==> src/rtl/hazard_control_unit_if.sv <==
// Signal bundle between the SPARC datapath and the pipeline sequencer.
// Statistics counters appear only when HCU_STATS_EN is defined.
interface hazard_control_unit_if;
    logic [4:0] ID_rs1;
    logic [4:0] ID_rs2;
    logic [4:0] ID_rd;
    logic       ID_i;
    logic       ID_store;
    logic       ID_B_instr;
    logic       ID_29_a;
    logic       ID_br_always;
    logic       ID_cond_true;
    logic [4:0] EX_RD;
    logic [4:0] MEM_RD;
    logic [4:0] WB_RD;
    logic       EX_RF_enable;
    logic       MEM_RF_enable;
    logic       WB_RF_enable;
    logic       EX_load_instr;
    logic       LE_PC;
    logic       LE_nPC;
    logic       LE_IF_ID;
    logic       S;
    logic       IF_ID_clr;
    logic [1:0] FWD_PA;
    logic [1:0] FWD_PB;
    logic [1:0] FWD_DI;
    logic [1:0] state;
`ifdef HCU_STATS_EN
    logic [15:0] stall_cnt;
    logic [15:0] annul_cnt;
`endif

    // Datapath side: supplies decode/pipeline info, consumes enables and selects.
    modport master (
        output ID_rs1, ID_rs2, ID_rd, ID_i, ID_store, ID_B_instr, ID_29_a,
               ID_br_always, ID_cond_true, EX_RD, MEM_RD, WB_RD,
               EX_RF_enable, MEM_RF_enable, WB_RF_enable, EX_load_instr,
        input  LE_PC, LE_nPC, LE_IF_ID, S, IF_ID_clr, FWD_PA, FWD_PB, FWD_DI, state
`ifdef HCU_STATS_EN
        , input stall_cnt, annul_cnt
`endif
    );

    modport slave (
        input  ID_rs1, ID_rs2, ID_rd, ID_i, ID_store, ID_B_instr, ID_29_a,
               ID_br_always, ID_cond_true, EX_RD, MEM_RD, WB_RD,
               EX_RF_enable, MEM_RF_enable, WB_RF_enable, EX_load_instr,
        output LE_PC, LE_nPC, LE_IF_ID, S, IF_ID_clr, FWD_PA, FWD_PB, FWD_DI, state
`ifdef HCU_STATS_EN
        , output stall_cnt, annul_cnt
`endif
    );
endinterface

==> src/rtl/hazard_control_unit.sv <==
// Pipeline sequencer for the 5-stage SPARC datapath: startup drain, load-use stalls,
// delay-slot annul and ID-stage operand forwarding. Define HCU_STATS_EN for stall/annul counters.
module hazard_control_unit #(
    parameter int STARTUP_CYCLES    = 2,
    parameter int LOAD_STALL_CYCLES = 1
) (
    input  logic                 Clk,
    input  logic                 R,
    hazard_control_unit_if.slave hcu
);

    typedef enum logic [1:0] {
        ST_STARTUP = 2'b00,
        ST_RUN     = 2'b01,
        ST_STALL   = 2'b10,
        ST_UNUSED  = 2'b11
    } state_t;

    localparam logic [7:0] STARTUP_INIT = 8'(STARTUP_CYCLES);
    localparam logic [7:0] STALL_INIT   = 8'(LOAD_STALL_CYCLES - 1);

    state_t     state_reg;
    state_t     state_next;
    logic [7:0] cnt_reg;
    logic [7:0] cnt_next;

    logic       load_use;
    logic       annul;
    logic       ex_fwd_ok;
    logic       le_int;
    logic       s_int;
    logic       clr_int;

    // A load in EX has no data yet, so it stalls instead of forwarding.
    assign load_use = hcu.EX_load_instr && hcu.EX_RF_enable && (hcu.EX_RD != 5'd0) &&
                      ((hcu.EX_RD == hcu.ID_rs1) ||
                       ((hcu.EX_RD == hcu.ID_rs2) && !hcu.ID_i) ||
                       ((hcu.EX_RD == hcu.ID_rd) && hcu.ID_store));

    assign annul = hcu.ID_B_instr && hcu.ID_29_a && (!hcu.ID_cond_true || hcu.ID_br_always);

    assign ex_fwd_ok = hcu.EX_RF_enable && !hcu.EX_load_instr;

    always_ff @(posedge Clk or posedge R) begin
        if (R) begin
            state_reg <= ST_STARTUP;
            cnt_reg   <= STARTUP_INIT;
        end else begin
            state_reg <= state_next;
            cnt_reg   <= cnt_next;
        end
    end

    always_comb begin
        state_next = state_reg;
        cnt_next   = cnt_reg;
        le_int     = 1'b0;
        s_int      = 1'b1;
        clr_int    = 1'b0;
        case (state_reg)
            ST_STARTUP: begin
                cnt_next = cnt_reg - 8'd1;
                if (cnt_reg <= 8'd1) begin
                    state_next = ST_RUN;
                end
            end
            ST_RUN: begin
                if (load_use) begin
                    // The first bubble is this cycle; extra bubbles come from STALL.
                    if (LOAD_STALL_CYCLES > 1) begin
                        state_next = ST_STALL;
                        cnt_next   = STALL_INIT;
                    end
                end else begin
                    le_int  = 1'b1;
                    s_int   = 1'b0;
                    clr_int = annul;
                end
            end
            ST_STALL: begin
                cnt_next = cnt_reg - 8'd1;
                if (cnt_reg <= 8'd1) begin
                    state_next = ST_RUN;
                end
            end
            default: begin
                state_next = ST_STARTUP;
                cnt_next   = STARTUP_INIT;
            end
        endcase
    end

    assign hcu.LE_PC     = le_int;
    assign hcu.LE_nPC    = le_int;
    assign hcu.LE_IF_ID  = le_int;
    assign hcu.S         = s_int;
    assign hcu.IF_ID_clr = clr_int;
    assign hcu.state     = state_reg;

    // Operand order: 0 = rs1 -> PA, 1 = rs2 -> PB, 2 = rd -> DI. Youngest producer wins.
    logic [4:0] fwd_src [3];
    logic [1:0] fwd_sel [3];

    assign fwd_src[0] = hcu.ID_rs1;
    assign fwd_src[1] = hcu.ID_rs2;
    assign fwd_src[2] = hcu.ID_rd;

    genvar gi;
    generate
        for (gi = 0; gi < 3; gi++) begin : g_fwd
            assign fwd_sel[gi] =
                (fwd_src[gi] == 5'd0)                               ? 2'b00 :
                (ex_fwd_ok && (hcu.EX_RD == fwd_src[gi]))           ? 2'b01 :
                (hcu.MEM_RF_enable && (hcu.MEM_RD == fwd_src[gi]))  ? 2'b10 :
                (hcu.WB_RF_enable && (hcu.WB_RD == fwd_src[gi]))    ? 2'b11 :
                                                                      2'b00;
        end
    endgenerate

    assign hcu.FWD_PA = fwd_sel[0];
    assign hcu.FWD_PB = fwd_sel[1];
    assign hcu.FWD_DI = fwd_sel[2];

`ifdef HCU_STATS_EN
    logic [15:0] stall_cnt_reg;
    logic [15:0] annul_cnt_reg;
    logic        stall_event;

    // Startup bubbles are not counted; only hazard-induced ones are.
    assign stall_event = s_int && ((state_reg == ST_RUN) || (state_reg == ST_STALL));

    always_ff @(posedge Clk or posedge R) begin
        if (R) begin
            stall_cnt_reg <= 16'd0;
            annul_cnt_reg <= 16'd0;
        end else begin
            if (stall_event && (stall_cnt_reg != 16'hFFFF)) begin
                stall_cnt_reg <= stall_cnt_reg + 16'd1;
            end
            if (clr_int && (annul_cnt_reg != 16'hFFFF)) begin
                annul_cnt_reg <= annul_cnt_reg + 16'd1;
            end
        end
    end

    assign hcu.stall_cnt = stall_cnt_reg;
    assign hcu.annul_cnt = annul_cnt_reg;
`endif

endmodule

==> src/flat_wrapper.sv <==
// flat-port wrapper written by rule: the top's interface ports become plain ports
module hazard_control_unit_flat 
#(
    parameter int STARTUP_CYCLES    = 2,
    parameter int LOAD_STALL_CYCLES = 1
)
  (Clk, R, hcu_ID_rs1, hcu_ID_rs2, hcu_ID_rd, hcu_ID_i, hcu_ID_store, hcu_ID_B_instr, hcu_ID_29_a, hcu_ID_br_always, hcu_ID_cond_true, hcu_EX_RD, hcu_MEM_RD, hcu_WB_RD, hcu_EX_RF_enable, hcu_MEM_RF_enable, hcu_WB_RF_enable, hcu_EX_load_instr, hcu_LE_PC, hcu_LE_nPC, hcu_LE_IF_ID, hcu_S, hcu_IF_ID_clr, hcu_FWD_PA, hcu_FWD_PB, hcu_FWD_DI, hcu_state);
  hazard_control_unit_if hcu_i ();
  input  logic Clk;
  input  logic R;
  input wire logic [$bits(hcu_i.ID_rs1)-1:0] hcu_ID_rs1;
  input wire logic [$bits(hcu_i.ID_rs2)-1:0] hcu_ID_rs2;
  input wire logic [$bits(hcu_i.ID_rd)-1:0] hcu_ID_rd;
  input wire logic [$bits(hcu_i.ID_i)-1:0] hcu_ID_i;
  input wire logic [$bits(hcu_i.ID_store)-1:0] hcu_ID_store;
  input wire logic [$bits(hcu_i.ID_B_instr)-1:0] hcu_ID_B_instr;
  input wire logic [$bits(hcu_i.ID_29_a)-1:0] hcu_ID_29_a;
  input wire logic [$bits(hcu_i.ID_br_always)-1:0] hcu_ID_br_always;
  input wire logic [$bits(hcu_i.ID_cond_true)-1:0] hcu_ID_cond_true;
  input wire logic [$bits(hcu_i.EX_RD)-1:0] hcu_EX_RD;
  input wire logic [$bits(hcu_i.MEM_RD)-1:0] hcu_MEM_RD;
  input wire logic [$bits(hcu_i.WB_RD)-1:0] hcu_WB_RD;
  input wire logic [$bits(hcu_i.EX_RF_enable)-1:0] hcu_EX_RF_enable;
  input wire logic [$bits(hcu_i.MEM_RF_enable)-1:0] hcu_MEM_RF_enable;
  input wire logic [$bits(hcu_i.WB_RF_enable)-1:0] hcu_WB_RF_enable;
  input wire logic [$bits(hcu_i.EX_load_instr)-1:0] hcu_EX_load_instr;
  output wire logic [$bits(hcu_i.LE_PC)-1:0] hcu_LE_PC;
  output wire logic [$bits(hcu_i.LE_nPC)-1:0] hcu_LE_nPC;
  output wire logic [$bits(hcu_i.LE_IF_ID)-1:0] hcu_LE_IF_ID;
  output wire logic [$bits(hcu_i.S)-1:0] hcu_S;
  output wire logic [$bits(hcu_i.IF_ID_clr)-1:0] hcu_IF_ID_clr;
  output wire logic [$bits(hcu_i.FWD_PA)-1:0] hcu_FWD_PA;
  output wire logic [$bits(hcu_i.FWD_PB)-1:0] hcu_FWD_PB;
  output wire logic [$bits(hcu_i.FWD_DI)-1:0] hcu_FWD_DI;
  output wire logic [$bits(hcu_i.state)-1:0] hcu_state;
  assign hcu_i.ID_rs1 = hcu_ID_rs1;
  assign hcu_i.ID_rs2 = hcu_ID_rs2;
  assign hcu_i.ID_rd = hcu_ID_rd;
  assign hcu_i.ID_i = hcu_ID_i;
  assign hcu_i.ID_store = hcu_ID_store;
  assign hcu_i.ID_B_instr = hcu_ID_B_instr;
  assign hcu_i.ID_29_a = hcu_ID_29_a;
  assign hcu_i.ID_br_always = hcu_ID_br_always;
  assign hcu_i.ID_cond_true = hcu_ID_cond_true;
  assign hcu_i.EX_RD = hcu_EX_RD;
  assign hcu_i.MEM_RD = hcu_MEM_RD;
  assign hcu_i.WB_RD = hcu_WB_RD;
  assign hcu_i.EX_RF_enable = hcu_EX_RF_enable;
  assign hcu_i.MEM_RF_enable = hcu_MEM_RF_enable;
  assign hcu_i.WB_RF_enable = hcu_WB_RF_enable;
  assign hcu_i.EX_load_instr = hcu_EX_load_instr;
  assign hcu_LE_PC = hcu_i.LE_PC;
  assign hcu_LE_nPC = hcu_i.LE_nPC;
  assign hcu_LE_IF_ID = hcu_i.LE_IF_ID;
  assign hcu_S = hcu_i.S;
  assign hcu_IF_ID_clr = hcu_i.IF_ID_clr;
  assign hcu_FWD_PA = hcu_i.FWD_PA;
  assign hcu_FWD_PB = hcu_i.FWD_PB;
  assign hcu_FWD_DI = hcu_i.FWD_DI;
  assign hcu_state = hcu_i.state;
  hazard_control_unit #(.STARTUP_CYCLES(STARTUP_CYCLES), .LOAD_STALL_CYCLES(LOAD_STALL_CYCLES)) u_core (.Clk(Clk), .R(R), .hcu(hcu_i));
endmodule
==> config.mk <==
export PLATFORM = ihp-sg13g2
export DESIGN_NAME = hazard_control_unit_flat
export DESIGN_NICKNAME = d
export VERILOG_FILES = /design/src/rtl/hazard_control_unit_if.sv /design/src/rtl/hazard_control_unit.sv /design/src/flat_wrapper.sv
export SDC_FILE = /design/constraint.sdc
export NUM_CORES = 1
export LEC_CHECK = 0
export ABC_AREA = 1
export BUFFER_PORTS_ARGS = -buffer_cell sg13g2_buf_2
export CORE_MARGIN = 30
export CORE_UTILIZATION = 45
export DETAILED_ROUTE_END_ITERATION = 8
export PLACE_DENSITY = 0.85
export SYNTH_ARGS = -nofsm -noshare
export SYNTH_HDL_FRONTEND = slang
export SYNTH_SLANG_ARGS = --single-unit
export TNS_END_PERCENT = 20
==> constraint.sdc <==
create_clock -name Clk -period 1.1 [get_ports Clk]
set_clock_uncertainty 0.2 [all_clocks]
set_input_delay 0.055 -clock Clk [delete_from_list [all_inputs] [get_ports Clk]]
set_output_delay 0.055 -clock Clk [all_outputs]
set_load 0.01 [all_outputs]
Word level (Yosys, flattened, before mapping)
Cells that the tools add are included.

cells by class
  $add $sub $neg = 1
  magnitude comparators = 1
  equality and inequality tests = 12
  mux-type cells = 21
  bitwise operators = 1
  reduce and logical (&&, ||, !) cells = 30

operators by type and width
  operator                                                        count
  equality test 5 bit                                             9
  two-way mux 2 bit                                               13
  logical AND 1 bit                                               17
  one-hot mux 8 bit (2 select lines)                              1
  logical NOT 5 bit                                               3
  less-or-equal comparator 8 x 1 -> 1 bit, second input constant  1
  subtractor 8 x 1 -> 8 bit, second input constant                1
  two-way mux 1 bit                                               6
  nonzero test 5 bit                                              1
  one-hot mux 2 bit (2 select lines)                              1
  logical NOT 1 bit                                               3
  logical OR 1 bit                                                3
  equality test 2 x 1 -> 1 bit, second input constant             1
  equality test 2 bit, second input constant                      1
  logical NOT 2 bit                                               1
  != test 2 x 1 -> 1 bit, second input constant                   1
  AND reduction 2 bit                                             1
  OR reduction 2 bit                                              1
  NOT 1 bit                                                       1

storage, ports and cells
  register bits = 10
  bits of input ports = 42
  output and inout bits = 13
  logic and storage cells = 68

Depth between registers and ports, before layout
Gate-level depths: netlist of the first run.

  depth in word-level cells = 7
  mapped depth = 9
  mapped depth without buffers = 8

Worst setup path before layout of the first run
No wires, ideal clock.

  kind = reg-to-reg
  from = register u_core.cnt_reg[3]
  to = register u_core.cnt_reg[7]
  setup time = 122 ps
  arrival = 643 ps
  data required time = 778 ps
  path slack = 135 ps
  stages on the path, launching flop included = 6
  path buffers = 0
  clock period less this slack = 965 ps
  path through = dfrbpq_1 nor4_2 nand2_2 nor2_2 nand2_1 xnor2_1

on the way
  cells in the longest elaborated chain, start to end = 2

ends and longest elaborated chain
  item                                RTL line                                              RTL
  start, declared                     hazard_control_unit.sv:24                             logic [7:0] cnt_reg;
  start signal, assigned              hazard_control_unit.sv:50                             cnt_reg <= cnt_next;
  subtractor 8 x 1 -> 8 bit           hazard_control_unit.sv:62, hazard_control_unit.sv:81
  one-hot mux 8 bit (2 select lines)  hazard_control_unit.sv:60                             case (state_reg)

Every way passes these cells.
A chain may end at the register's enable or synchronous reset.

Final worst setup path of the first run
  from = register u_core.cnt_reg[1]
  to = register u_core.cnt_reg[7]

Same word-level chain as after synthesis.

==> run summary, run 1 <==
Sequential area share after synthesis: 21.2%
Initial core utilization: 47.8%
CTS tree: built
RSZ-0062 raised after global routing: false
Post-synthesis cell type count: 24
Total track usage: 4.56%
Post-detailed-routing wire length: 5520 um
Final ANT Viol Nets: 0
Kind of end point of the critical path: register
CTS root buffer: buf_2
Total gr overflow: 0
Setup_tns: 0 ns
Worst slew pin tran: 0.237 ns
CTS clock-pin slew for the worst setup and hold paths: 0.05 ns
Crit start category: register
Fin. Hold Viols: 0
CP required: 0.94 ns
DR vias/cell: 5.16
Core area: 4350 um2
Full die area: 16400 um2
I/O Buffers: 53
Site Rows: 17
Final setup viols: 0
Finished Layout Cells: 222
Post-Syn Area per Cell: 12.8 um2
Nets: 265
Peak supply drop: 4.99 mV
# IOs: 55
First-pass GRT wire length: 8060 um
Post-DP HPWL: 4970 um
Crit path kind: reg2reg
Max-fanout violation count: 0
Mapped Cells: 163
Metal2 WL: 3260 um
Worst r2r dst: u_core.cnt_reg[7]
Hold WS: 0.0183 ns
CP max FO: 2
Synth Net Count: 205
Number of flip-flops in the largest register: 8
Cells on worst reg2reg path: 6
Placed cells: 216
Initial antenna violation count: 0
Initial DRC Count: 75
Worst Path Arrival: 0.91 ns
Final worst-path cycle share: 96.7%
Synthesis warning total: 1
Max-cap violations: 0
HP Class: in2async
Area Overhead vs Synth: 25.5%
Synthesized cell area: 2080 um2
Max Root-Sink Buffers: 2
Final worst slack: 0.0360 ns
Minimum clock period: 1.06 ns
Inserted Clock Buffers: 3
Clock Latency Late Sink: 0.15 ns
R2R Setup Slk: 0.04 ns
Tap cells: 0
Buffers plus inverters on the worst setup path: 1
WL/cell: 24.8 um
R2R Path Start: u_core.cnt_reg[1]
Crit-path cells: inv_2, nor4_2, nand2_2, nor2_2, nand2_1, xnor2_1
Inserted Diodes: 0
Slowest CP cell: dfrbpq_2
Slew Viols, Final: 0
Max Freq: 940 MHz
Via count: 1145
DRT Pass-1 Iters: 4
Clock sink total: 9
Placer Congestion: 0.531
Metal4 wire length: 52 um
H-tree depth: 1
Leakage: 122 nW
Slew HR: 90.5%
Die W: 128 um
Slowest stage delay, CP: 0.20 ns
PD cells: 305 nW/um2
DRC: 0
Vias in the first global route: 1171
Pre-CTS setup slack: 0.0419 ns
Routed wl Metal3: 2200 um
Die span in y: 128 um
Flops & latches, synth: 9
Top delay family on crit path: simple AND/OR/NAND/NOR gates
Largest net degree at the start of global routing: 7
Outcome: complete, no violations
Share of cells above drive strength 1: 35.6%
==> cell type report <==
| class | count | area [um2] |
|---|---|---|
| fillers | 248 | 1740 |
| repair buffers | 58 | 517 |
| tie cells | 1 | 7.26 |
| inverters | 22 | 125 |
| multi-input cells | 128 | 1480 |
| clock buffers | 3 | 27.2 |
| clock inverters | 1 | 5.44 |
| flip-flops and latches | 9 | 443 |
==> cells by family (layout without fill, tap and decap cells) <==
kind of cell           after synthesis  in the layout  share of synthesized area (%)
XOR/XNOR                            43             43                           30.0
flip-flops                           9              9                           21.2
other                                1              1                          0.349
buffers and inverters               25             84                           7.07
AO/OA/AOI/OAI                       12             12                           5.41
AND/OR/NAND/NOR                     73             73                           36.0
==> repair_timing <==
action,in CTS,in global routing
hold buffers,0,0
gates resized for setup,0,1
endpoints found under the setup margin,0,3
setup buffers,0,2
==> cell usage in the layout, fill, tap and decap left out, types with 3 or more instances in the layout <==
| master | n |
|---|---|
| a21oi_1 | 7 |
| buf_1 | 5 |
| buf_2 | 56 |
| dfrbpq_1 | 8 |
| inv_1 | 20 |
| inv_2 | 3 |
| nand2_1 | 16 |
| nand2_2 | 4 |
| nand2b_1 | 7 |
| nand3_1 | 9 |
| nand4_1 | 5 |
| nor2_1 | 8 |
| nor2_2 | 3 |
| nor3_1 | 3 |
| nor3_2 | 6 |
| nor4_1 | 3 |
| nor4_2 | 4 |
| o21ai_1 | 3 |
| xnor2_1 | 25 |
| xor2_1 | 18 |
==> power by group <==
part	total, mW	switching (mW)	internal (mW)
clock	0.126	0.0688	0.0569
sequential	0.429	0	0.429
combinational	0.240	0.125	0.116
==> layer usage <==
layer | track usage [%] | vias to the layer above | part of all wire, %
Metal2 | 12.1 | 484 | 59
Metal3 | 6.72 | 14 | 40
Metal1 | - | 647 | -
Metal5 | 0 | - | 0
Metal4 | 0 | 0 | 0.94
==> worst reg2reg max path, stage by stage (launching register included) <==
cell and delay (ns):
dfrbpq_2 0.20, inv_2 0.04, nor4_2 0.17, nand2_2 0.09
nor2_2 0.08, nand2_1 0.07, xnor2_1 0.10
==> cell usage after synthesis <==
master	n	area, um2
nor4_2	4	87.1
nor3_1	3	27.2
nand2b_1	7	63.5
nor2_2	3	32.7
nand3_1	9	81.6
a21oi_1	7	63.5
nand4_1	5	54.4
o21ai_1	3	27.2
nor2b_2	2	25.4
nor3_2	6	98.0
dfrbpq_1	9	441
xnor2_1	25	363
nor4_1	3	32.7
nand2_1	16	116
xor2_1	18	261
tielo	1	7.26
nor2_1	8	58.1
inv_2	3	21.8
nor2b_1	2	18.1
nand2_2	4	43.5
a22oi_1	2	21.7
inv_1	19	103
and2_1	1	9.07
buf_1	3	21.8
==> worst max path at each step <==
stage	startpoint	endpoint	slack, ns	cells past startpoint
2_1_floorplan	u_core.cnt_reg[3]	u_core.cnt_reg[7]	0.13	5
3_3_place_gp	hcu_EX_RD[1]	hcu_FWD_DI[0]	0.1	7
3_5_place_dp	u_core.cnt_reg[3]	u_core.cnt_reg[7]	0.04	5
4_1_cts	u_core.cnt_reg[3]	u_core.cnt_reg[7]	0.02	5
5_1_grt	hcu_MEM_RD[0]	hcu_FWD_DI[1]	0.001	8
6_report	u_core.cnt_reg[1]	u_core.cnt_reg[7]	0.04	6
==> metrics by stage <==
stage | utilization [%] | power [mW] | cell area [um2]
final | 60.0 | 0.795 | 2610
after global routing | 60.0 | 0.836 | 2610
after CTS | 59.6 | 0.801 | 2590
after detailed placement | 58.9 | 0.674 | 2560
after global placement | 58.9 | 0.669 | 2560
after floorplan | - | 0.563 | 2080
No activity file was read; power rests on OpenSTA's default activity.
==> run 2: changes to the inputs <==
==> constraint.sdc (replaced) <==
create_clock -name Clk -period 1.1 [get_ports Clk]
set_clock_uncertainty 0.2 [all_clocks]
set_input_delay 0.055 -clock Clk [delete_from_list [all_inputs] [get_ports Clk]]
set_output_delay 0.055 -clock Clk [all_outputs]
set_load 0.02 [all_outputs]
==> run 2 against run 1 <==
Compared with the run above:
- clock power hardly changed
- design area is 4.6% higher
- global-route usage is 0.10 points higher
- highest routed layer unchanged
- sequential power hardly changed
- cell count is 0.90% lower
- critical endpoint unchanged
==> run summary, run 2 (synthesis results as in run 1) <==
WL/cell: 26.0 um (+4.7%)
CTS root buffer: buf_2
Inserted Diodes: 0 (unchanged)
Post-DP HPWL: 5070 um (+2.1%)
Crit path kind: reg2reg
DRT Pass-1 Iters: 4 (unchanged)
Minimum clock period: 1.07 ns (+0.00141 ns)
Crit start category: register
Slew HR: 89.9% (-0.63 points)
Fin. Hold Viols: 0 (unchanged)
Share of cells above drive strength 1: 36.8% (+1.2 points)
Nets: 263 (-0.75%)
Max-cap violations: 0 (unchanged)
Worst slew pin tran: 0.253 ns (+0.0157 ns)
Final setup viols: 0 (unchanged)
Total track usage: 4.66% (+0.10 points)
CP required: 0.95 ns (about the same)
Post-Layout Inst Area: 2730 um2 (+4.6%)
# fillers: 248 (unchanged)
DR vias/cell: 5.20 (+0.73%)
Number of flip-flops in the largest register: 8 (unchanged)
Outcome: complete, no violations
Commonest cells after routing, fill and taps aside: 50 x buf_2, 25 x xnor2_1, 19 x inv_1
PnR Total Power: 822 uW (+3.4%)
RSZ-0062 raised after global routing: true
Max Root-Sink Buffers: 2 (unchanged)
Tap cells: 0 (unchanged)
Final worst-path cycle share: 96.9% (+0.13 points)
Commonest non-fill, non-tap cell in the layout: buf_2
CP max FO: 3 (+1)
Setup_tns: 0 ns (unchanged)
Clock Latency Late Sink: 0.16 ns (about the same)
Inserted Clock Buffers: 3 (unchanged)
Placed standard-cell area: 2560 um2 (unchanged)
Slew Viols, Final: 0 (unchanged)
Core area: 4350 um2 (unchanged)
Area Overhead vs Synth: 31.2%
Peak supply drop: 5.75 mV (+15%)
Max-fanout violation count: 0 (unchanged)
Slowest CP cell: dfrbpq_1
Post-detailed-routing wire length: 5720 um (+3.8%)
Vias in the first global route: 1244 (+6.2%)
CTS clock-pin slew for the worst setup and hold paths: 0.05 ns (about the same)
Initial core utilization: 47.8% (unchanged)
Full die area: 16400 um2 (unchanged)
CTS tree: built
First-pass GRT wire length: 8260 um (+2.5%)
Metal2 WL: 3450 um (+5.8%)
Clock sink total: 9 (unchanged)
Hold buffers post-CTS: 0 (unchanged)
I/O Buffers: 53 (unchanged)
Leakage: 116 nW (-4.5%)
Crit-path cells: nor4_2, nand2_2, nor2_2, nand2_1, xnor2_1
Initial DRC Count: 49 (-35%)
Die span in y: 128 um (unchanged)
H-tree depth: 1 (unchanged)
Die W: 128 um (unchanged)
Total gr overflow: 0 (unchanged)
Via count: 1143 (-0.17%)
Routed wl Metal3: 2150 um (-2.3%)
DRC: 0 (unchanged)
Slowest stage delay, CP: 0.21 ns (about the same)
Placer Congestion: 0.529 (-0.45%)
Initial antenna violation count: 0 (unchanged)
Hold WS: 0.0142 ns (-0.00417 ns)
PD cells: 301 nW/um2 (-1.2%)
Final ANT Viol Nets: 0 (unchanged)
# IOs: 55 (unchanged)
Kind of end point of the critical path: register
Site Rows: 17 (unchanged)
Metal4 wire length: 121 um (+130%)
Max Freq: 939 MHz (-0.13%)
Largest net degree at the start of global routing: 7 (unchanged)
Worst Path Arrival: 0.91 ns (about the same)
HP Class: in2async
run 2: cell count changes in the layout (fill, tap and decap cells not counted), moves of 2 or more:
cell | previous run | this run
buf_1 | 5 | 3
buf_16 | 0 | 2
buf_2 | 56 | 50
buf_4 | 0 | 2
buf_8 | 0 | 2
run 2: timing repair:
action                     in CTS  in global routing
gates resized for setup         0                 15
setup buffers                   0                  0
setup endpoints to repair       0                  7
run 2: layout make-up:
type	count	area [um2]	area share, %
clock buffers	3	27.2	0.997
clock inverters	1	5.44	0.199
inverters	22	138	5.05
multi-input cells	128	1500	54.8
flip-flops and latches	9	441	16.2
tie cells	1	7.26	0.266
repair buffers	56	615	22.5
run 2: per-stage QoR:
step | instances | worst slack, ns | util, %
6_report | 220 | 0.0346 | 62.7
5_1_grt | 220 | -0.0181 | 62.7
4_1_cts | 220 | 0.0342 | 59.6
3_5_place_dp | 216 | 0.0415 | 58.9
3_3_place_gp | 216 | 0.0747 | 58.9
2_1_floorplan | 163 | 0.125 | -
run 2: final timing paths:
kind	start	to	slack (ns)	depth (start not counted)
setup / recovery	u_core.cnt_reg[3]	u_core.cnt_reg[7]	0.03	5
hold / removal	R	u_core.cnt_reg[7]	0.01	2
setup reg to reg	u_core.cnt_reg[3]	u_core.cnt_reg[7]	0.03	5
hold reg to reg	u_core.cnt_reg[0]	u_core.cnt_reg[0]	0.09	1
max in group asynchronous	R	u_core.hcu.state[0]	0.51	3
min in group Clk	u_core.cnt_reg[0]	u_core.cnt_reg[0]	0.09	1
run 2: worst max-delay path, delay by kind of cell (launching register included):
| kind | cells | cell delay, ns |
|---|---|---|
| xor+xnor | 1 | 0.09 |
| flops | 1 | 0.21 |
| simple gates | 4 | 0.45 |
run 2: where the power goes:
group	switching, mW	internal [mW]
clock network	0.0663	0.0567
logic	0.134	0.135
registers	0	0.429
total	0.201	0.621
run 2: metal layers:
metal / track usage [%] / vias up / share of wire (%)
Metal5: 0 / - / 0
Metal4: 0 / 0 / 2.1
Metal3: 6.46 / 24 / 38
Metal2: 12.9 / 475 / 60
Metal1: - / 644 / -
